### config.mk
export PLATFORM = asap7
export DESIGN_NAME = board_ram_arbiter
export DESIGN_NICKNAME = d
export VERILOG_FILES = /design/src/rtl/board_ram_arbiter.sv
export SDC_FILE = /design/constraint.sdc
export NUM_CORES = 1
export LEC_CHECK = 0
export ABC_AREA = 1
export BUFFER_PORTS_ARGS = -buffer_cell BUFx2_ASAP7_75t_R
export CAP_MARGIN = 15
export CELL_PAD_IN_SITES_DETAIL_PLACEMENT = 0
export CELL_PAD_IN_SITES_GLOBAL_PLACEMENT = 1
export CORE_MARGIN = 1
export CORE_UTILIZATION = 35
export CORNER = WC
export CTS_CLUSTER_DIAMETER = 50
export DETAILED_ROUTE_END_ITERATION = 16
export PLACE_DENSITY = 0.81
export SKIP_LAST_GASP = 1
export SLEW_MARGIN = 0
export SYNTH_ARGS = -nofsm -noshare
export SYNTH_HDL_FRONTEND = slang
export SYNTH_SLANG_ARGS = --single-unit
### constraint.sdc
# times in ps, capacitances in fF
create_clock -name pclk -period 300 [get_ports pclk]
set_input_delay 30 -clock pclk [delete_from_list [all_inputs] [get_ports pclk]]
set_output_delay 30 -clock pclk [all_outputs]
set_load 10 [all_outputs]
### src/rtl/board_ram_arbiter.sv
// -----------------------------------------------------------------------------
// board_ram_arbiter
//
// Shares the single-port synchronous board RAM (snake grid, 32x24 cells of
// 2-bit codes) between the pixel renderer and the game-logic FSM.
//
// The renderer has priority and sees a fixed two-cycle read latency. The game
// port uses a req/ack handshake. If a game request is blocked for MAX_WAIT
// consecutive cycles, it pre-empts one render slot. That slot is then answered
// with the last good render value and flagged stale.
//
// Ports
//   pclk, rst                  pixel clock, synchronous active-high reset
//   render_en/render_addr      renderer read request
//   render_data/valid/stale    renderer response, two cycles after render_en
//   game_req/we/addr/wdata     game request, held until game_ack
//   game_ack                   pulse: game access presented to RAM this cycle
//   game_rdata/game_rvalid     game read response, one cycle after game_ack
//   mem_en/we/addr/wdata       registered RAM command
//   mem_rdata                  RAM read data, one cycle after a read command
// -----------------------------------------------------------------------------
module board_ram_arbiter #(
    parameter int ADDR_W   = 10,
    parameter int DATA_W   = 2,
    parameter int MAX_WAIT = 8
) (
    input  logic              pclk,
    input  logic              rst,
    input  logic              render_en,
    input  logic [ADDR_W-1:0] render_addr,
    output logic [DATA_W-1:0] render_data,
    output logic              render_valid,
    output logic              render_stale,
    input  logic              game_req,
    input  logic              game_we,
    input  logic [ADDR_W-1:0] game_addr,
    input  logic [DATA_W-1:0] game_wdata,
    output logic              game_ack,
    output logic [DATA_W-1:0] game_rdata,
    output logic              game_rvalid,
    output logic              mem_en,
    output logic              mem_we,
    output logic [ADDR_W-1:0] mem_addr,
    output logic [DATA_W-1:0] mem_wdata,
    input  logic [DATA_W-1:0] mem_rdata
);

    // Two-stage slot tracker: grant decision -> RAM command -> RAM data.
    localparam int PIPE_DEPTH = 2;

    // Slot flag bit positions.
    localparam int F_RENDER  = 0;  // renderer asked for this slot
    localparam int F_GRANTED = 1;  // renderer actually got the RAM
    localparam int F_GREAD   = 2;  // slot carries a game read

    logic [7:0]        wait_cnt_reg;
    logic [7:0]        wait_cnt_next;
    logic              game_ack_reg;
    logic              mem_en_reg;
    logic              mem_we_reg;
    logic [ADDR_W-1:0] mem_addr_reg;
    logic [DATA_W-1:0] mem_wdata_reg;
    logic [DATA_W-1:0] last_good_reg;

    logic              game_pending;
    logic              override;
    logic              grant_game;
    logic              grant_render;
    logic [2:0]        slot_next;
    logic [2:0]        slot_out;

    // While game_ack is high, the requester has not yet had a chance to drop
    // game_req. Ignoring the request in that cycle prevents a double grant.
    assign game_pending = game_req && !game_ack_reg;
    assign override     = game_pending && (wait_cnt_reg >= 8'(MAX_WAIT));
    assign grant_game   = override || (game_pending && !render_en);
    assign grant_render = render_en && !override;

    // A pending request that does not win counts toward the override.
    // The count saturates at 255.
    always_comb begin
        wait_cnt_next = wait_cnt_reg;
        if (!game_req || grant_game) begin
            wait_cnt_next = '0;
        end else if (game_pending && (wait_cnt_reg != 8'hFF)) begin
            wait_cnt_next = wait_cnt_reg + 8'd1;
        end
    end

    always_ff @(posedge pclk) begin
        if (rst) begin
            wait_cnt_reg  <= '0;
            game_ack_reg  <= 1'b0;
            mem_en_reg    <= 1'b0;
            mem_we_reg    <= 1'b0;
            mem_addr_reg  <= '0;
            mem_wdata_reg <= '0;
        end else begin
            wait_cnt_reg  <= wait_cnt_next;
            game_ack_reg  <= grant_game;
            mem_en_reg    <= grant_game || grant_render;
            mem_we_reg    <= grant_game && game_we;
            mem_addr_reg  <= grant_game ? game_addr : render_addr;
            mem_wdata_reg <= grant_game ? game_wdata : '0;
        end
    end

    // Every render request travels down the pipe whether or not it won the
    // RAM. This guarantees a response exactly two cycles later.
    assign slot_next = {grant_game && !game_we, grant_render, render_en};

    genvar gi;
    generate
        for (gi = 0; gi < PIPE_DEPTH; gi++) begin : g_pipe
            logic [2:0] stage_reg;
            if (gi == 0) begin : g_head
                always_ff @(posedge pclk) begin
                    if (rst) stage_reg <= '0;
                    else     stage_reg <= slot_next;
                end
            end else begin : g_tail
                always_ff @(posedge pclk) begin
                    if (rst) stage_reg <= '0;
                    else     stage_reg <= g_pipe[gi-1].stage_reg;
                end
            end
        end
    endgenerate

    assign slot_out = g_pipe[PIPE_DEPTH-1].stage_reg;

    // Hold the most recent genuine render result so a pre-empted slot can
    // repeat it.
    always_ff @(posedge pclk) begin
        if (rst) begin
            last_good_reg <= '0;
        end else if (slot_out[F_RENDER] && slot_out[F_GRANTED]) begin
            last_good_reg <= mem_rdata;
        end
    end

    assign render_valid = slot_out[F_RENDER];
    assign render_stale = slot_out[F_RENDER] && !slot_out[F_GRANTED];
    assign render_data  = !slot_out[F_RENDER]  ? '0 :
                          slot_out[F_GRANTED]  ? mem_rdata : last_good_reg;

    assign game_rvalid  = slot_out[F_GREAD];
    assign game_rdata   = slot_out[F_GREAD] ? mem_rdata : '0;
    assign game_ack     = game_ack_reg;

    assign mem_en       = mem_en_reg;
    assign mem_we       = mem_we_reg;
    assign mem_addr     = mem_addr_reg;
    assign mem_wdata    = mem_wdata_reg;

endmodule

==> impl_metrics.csv <==
group,metric,value,unit
cells_and_area,largest_reg_flops,10,
floorplan,ios,51,
synth,synth_warnings,1,
synth,synth_cells,164,
cells_and_area,fin_nets,313,
setup_path,cp.arrival,316,ps
worst_hold_path,worstHoldPathCells,4,
floorplan,start_util,36.4,%
synth,syn_area,21.4,sq um
power_and_ir_drop,total_power,0.000214,W
synth,avgSynthCellArea,0.130,sq um
timing,layout_setup_ws,-45.8,ps
clocking,clk_pin_slew,48,ps
worst_hold_path,worstHoldEndpoint,"mem_addr[4]",
cells_and_area,layout-drive-gt1-share,57.5,%
floorplan,die_h,9.82,um
floorplan,fp.dieW,9.82,um
setup_path,reg2reg_depth,6,
setup_path,required,270,ps
timing,max_slew_margin,61.4,%
synth,ys_types,25,
clocking,cts_tree,"done",
power_and_ir_drop,p_leak,438,nW
setup_path,end_kind,"primary output",
drt,firstDrtPassIters,2,
floorplan,rows,28,
run_status,failed_checks,"setup timing",
synth,ys_seq_elements,31,
placement,pre_cts_slack,-3.73,ps
cells_and_area,final_core_util,56.7,%
floorplan,die-area,96.4,sq um
drt,highest_layer,"M5",
run_status,status,"finished with violations",
drt,wl_per_cell,1.32,um
clocking,root_buffer,"BUFx2",
timing,fmax,2.89,GHz
synth,syn_nets,193,
drt,m2_length,169,um
timing,setup_viol,5,
timing,rsz0062_at_grt,"true",
timing,maxSlewViolCount,0,
cells_and_area,stdcell_count,341,
setup_path,crit_type,"flip-flop to primary output",
run,drv_cap,0,
cells_and_area,syn_to_final_growth,55.8,%
grt,grt_pass1_wl,733,um
drt,totalWireLength,451,um
timing,worst_pin_slew,124,ps
placement,placed_cells,278,
power_and_ir_drop,cellPowerDensity,6430,nW/um^2
setup_path,worstReg2RegStart,"wait_cnt_reg[3]",
drt,ant_nets,0,
power_and_ir_drop,vdd_drop_max,0.00165,V
grt,grt_max_degree,14,
drt,m3_length,222,um
setup_path,crit_fanout,3,
worst_hold_path,min-delay-start,"render_addr[4]",
timing,finalCriticalPeriod,346,ps
clocking,clock-sinks,31,
placement,place.port_buffers,50,
grt,track_usage,5.96,%
clocking,clkLatencyLatePin,75,ps
drt,via_per_inst,5.13,
placement,place.gp.congestion,0.499,
timing,final_hold_viol_count,0,
drt,drc,0,
setup_path,rrSetupSlack,-5,ps
synth,yosysSeqAreaShare,42.3,%
grt,overflow,0,
worst_hold_path,min_path_type,"primary input to flip-flop",
setup_path,start_kind,"flip-flop",
setup_path,setup.worst_path.start,"g_pipe[1].stage_reg[0]",
timing,clock_skew,6.75,ps
placement,dp_hpwl,311,um
grt,grt_pass1_vias,1681,
clocking,cts_buffers,5,
timing,fin_crit_sh,115,%
clocking,cts_max_level,2,
cells_and_area,antenna_cells,0,
setup_path,r2r_end,"wait_cnt_reg[4]",
drt,wl_m4,39,um
floorplan,coreArea,58.8,sq um
drt,drt-initial-drc-count,4,
drt,vias,1748,
clocking,clockBufferDepth,2,
-- routing by layer --
metal,vias to the layer above,GRT usage [%]
M7,-,0
M6,0,0
M5,0,2.39
M4,29,2.70
M3,85,12.1
M2,884,11.8
M1,750,-
-- worst max-delay path: stages (launching register included) --
cell and delay, ps:
DFFHQNx1 113, INVx3 22, AND3x1 42, AO21x2 29
BUFx6f 34
-- repair_timing --
action / CTS / global route
gates cloned: 1 / 0
hold endpoints to repair: 17 / 4
setup buffers: 12 / 7
pin swaps: 4 / 16
resized for setup: 15 / 18
hold buffers: 32 / 4
setup endpoints to repair: 23 / 30
-- cells in the final DEF, fill, tap and decap left out, drive strengths merged, types with 6 or more instances in the layout --
cell      n
BUF     126
OAI21    14
AND2      8
AND3      6
INV      31
AOI21    19
DFFHQN   31
NAND2    18
NOR2     14
OA21      6
-- worst max-delay path by stage --
stage / slack, ps / endpoint / cells after the start
floorplan: -27 / mem_wdata[0] / 5
global placement: 0.8 / wait_cnt_reg[5] / 4
global route: -60 / render_data[0] / 4
finish: -46 / render_data[0] / 4
detailed placement: -4 / wait_cnt_reg[5] / 4
CTS: -48 / render_data[0] / 4
-- cell usage after synthesis --
cell type | number | area, sq um
OR2x2 | 1 | 0.0875
NAND3x1 | 2 | 0.321
NAND2x1 | 17 | 1.49
BUFx8 | 1 | 0.175
AND3x2 | 3 | 0.306
NOR2x1 | 14 | 1.22
BUFx2 | 3 | 0.219
INVx1 | 28 | 1.22
XOR2x2 | 1 | 0.160
OA21x2 | 6 | 0.612
AND3x4 | 1 | 0.204
AOI21x1 | 19 | 2.22
AO21x1 | 3 | 0.262
DFFHQNx1 | 31 | 9.04
AND4x1 | 1 | 0.102
AND2x2 | 7 | 0.612
INVx6 | 1 | 0.117
NOR3x1 | 3 | 0.481
OR3x1 | 1 | 0.0875
OAI21x1 | 14 | 1.63
INVx2 | 1 | 0.0583
BUFx6f | 2 | 0.292
AND2x4 | 1 | 0.146
AND3x1 | 2 | 0.175
NAND2x2 | 1 | 0.146
-- final cells by class --
cell class                 count  area (sq um)
timing repair buffer         119          9.48
sequential                    31          9.04
fill                         283          25.5
multi-input combinational     97          10.9
inverter                      30          1.46
clock inverter                 1        0.0729
clock buffer                   7         0.685
tap                           56          1.63
-- through the flow --
stage | hold WS [ps] | TNS [ps] | area (sq um)
after floorplan | 33.9 | -220 | 21.6
after global placement | 63.1 | 0 | 27.3
after detailed placement | 63.5 | -7.43 | 27.3
after CTS | 0.546 | -195 | 31.8
after global routing | 0.888 | -268 | 33.3
final | 3.69 | -128 | 33.3
-- logic make-up (layout without fill, tap and decap cells) --
kind of cell	after synthesis	after routing	synth area share, %
AND/OR/NAND/NOR	54	54	25.2
XOR/XNOR	1	1	0.750
flip-flops	31	31	42.3
buffers and inverters	36	157	9.75
AO/OA/AOI/OAI	42	42	22.1
-- power by group --
group          internal [W]  switching, W
Clock             0.0000300     0.0000334
Sequential        0.0000993    0.00000143
Combinational     0.0000204     0.0000293
Note: power is estimated with default switching activity, not from simulation.
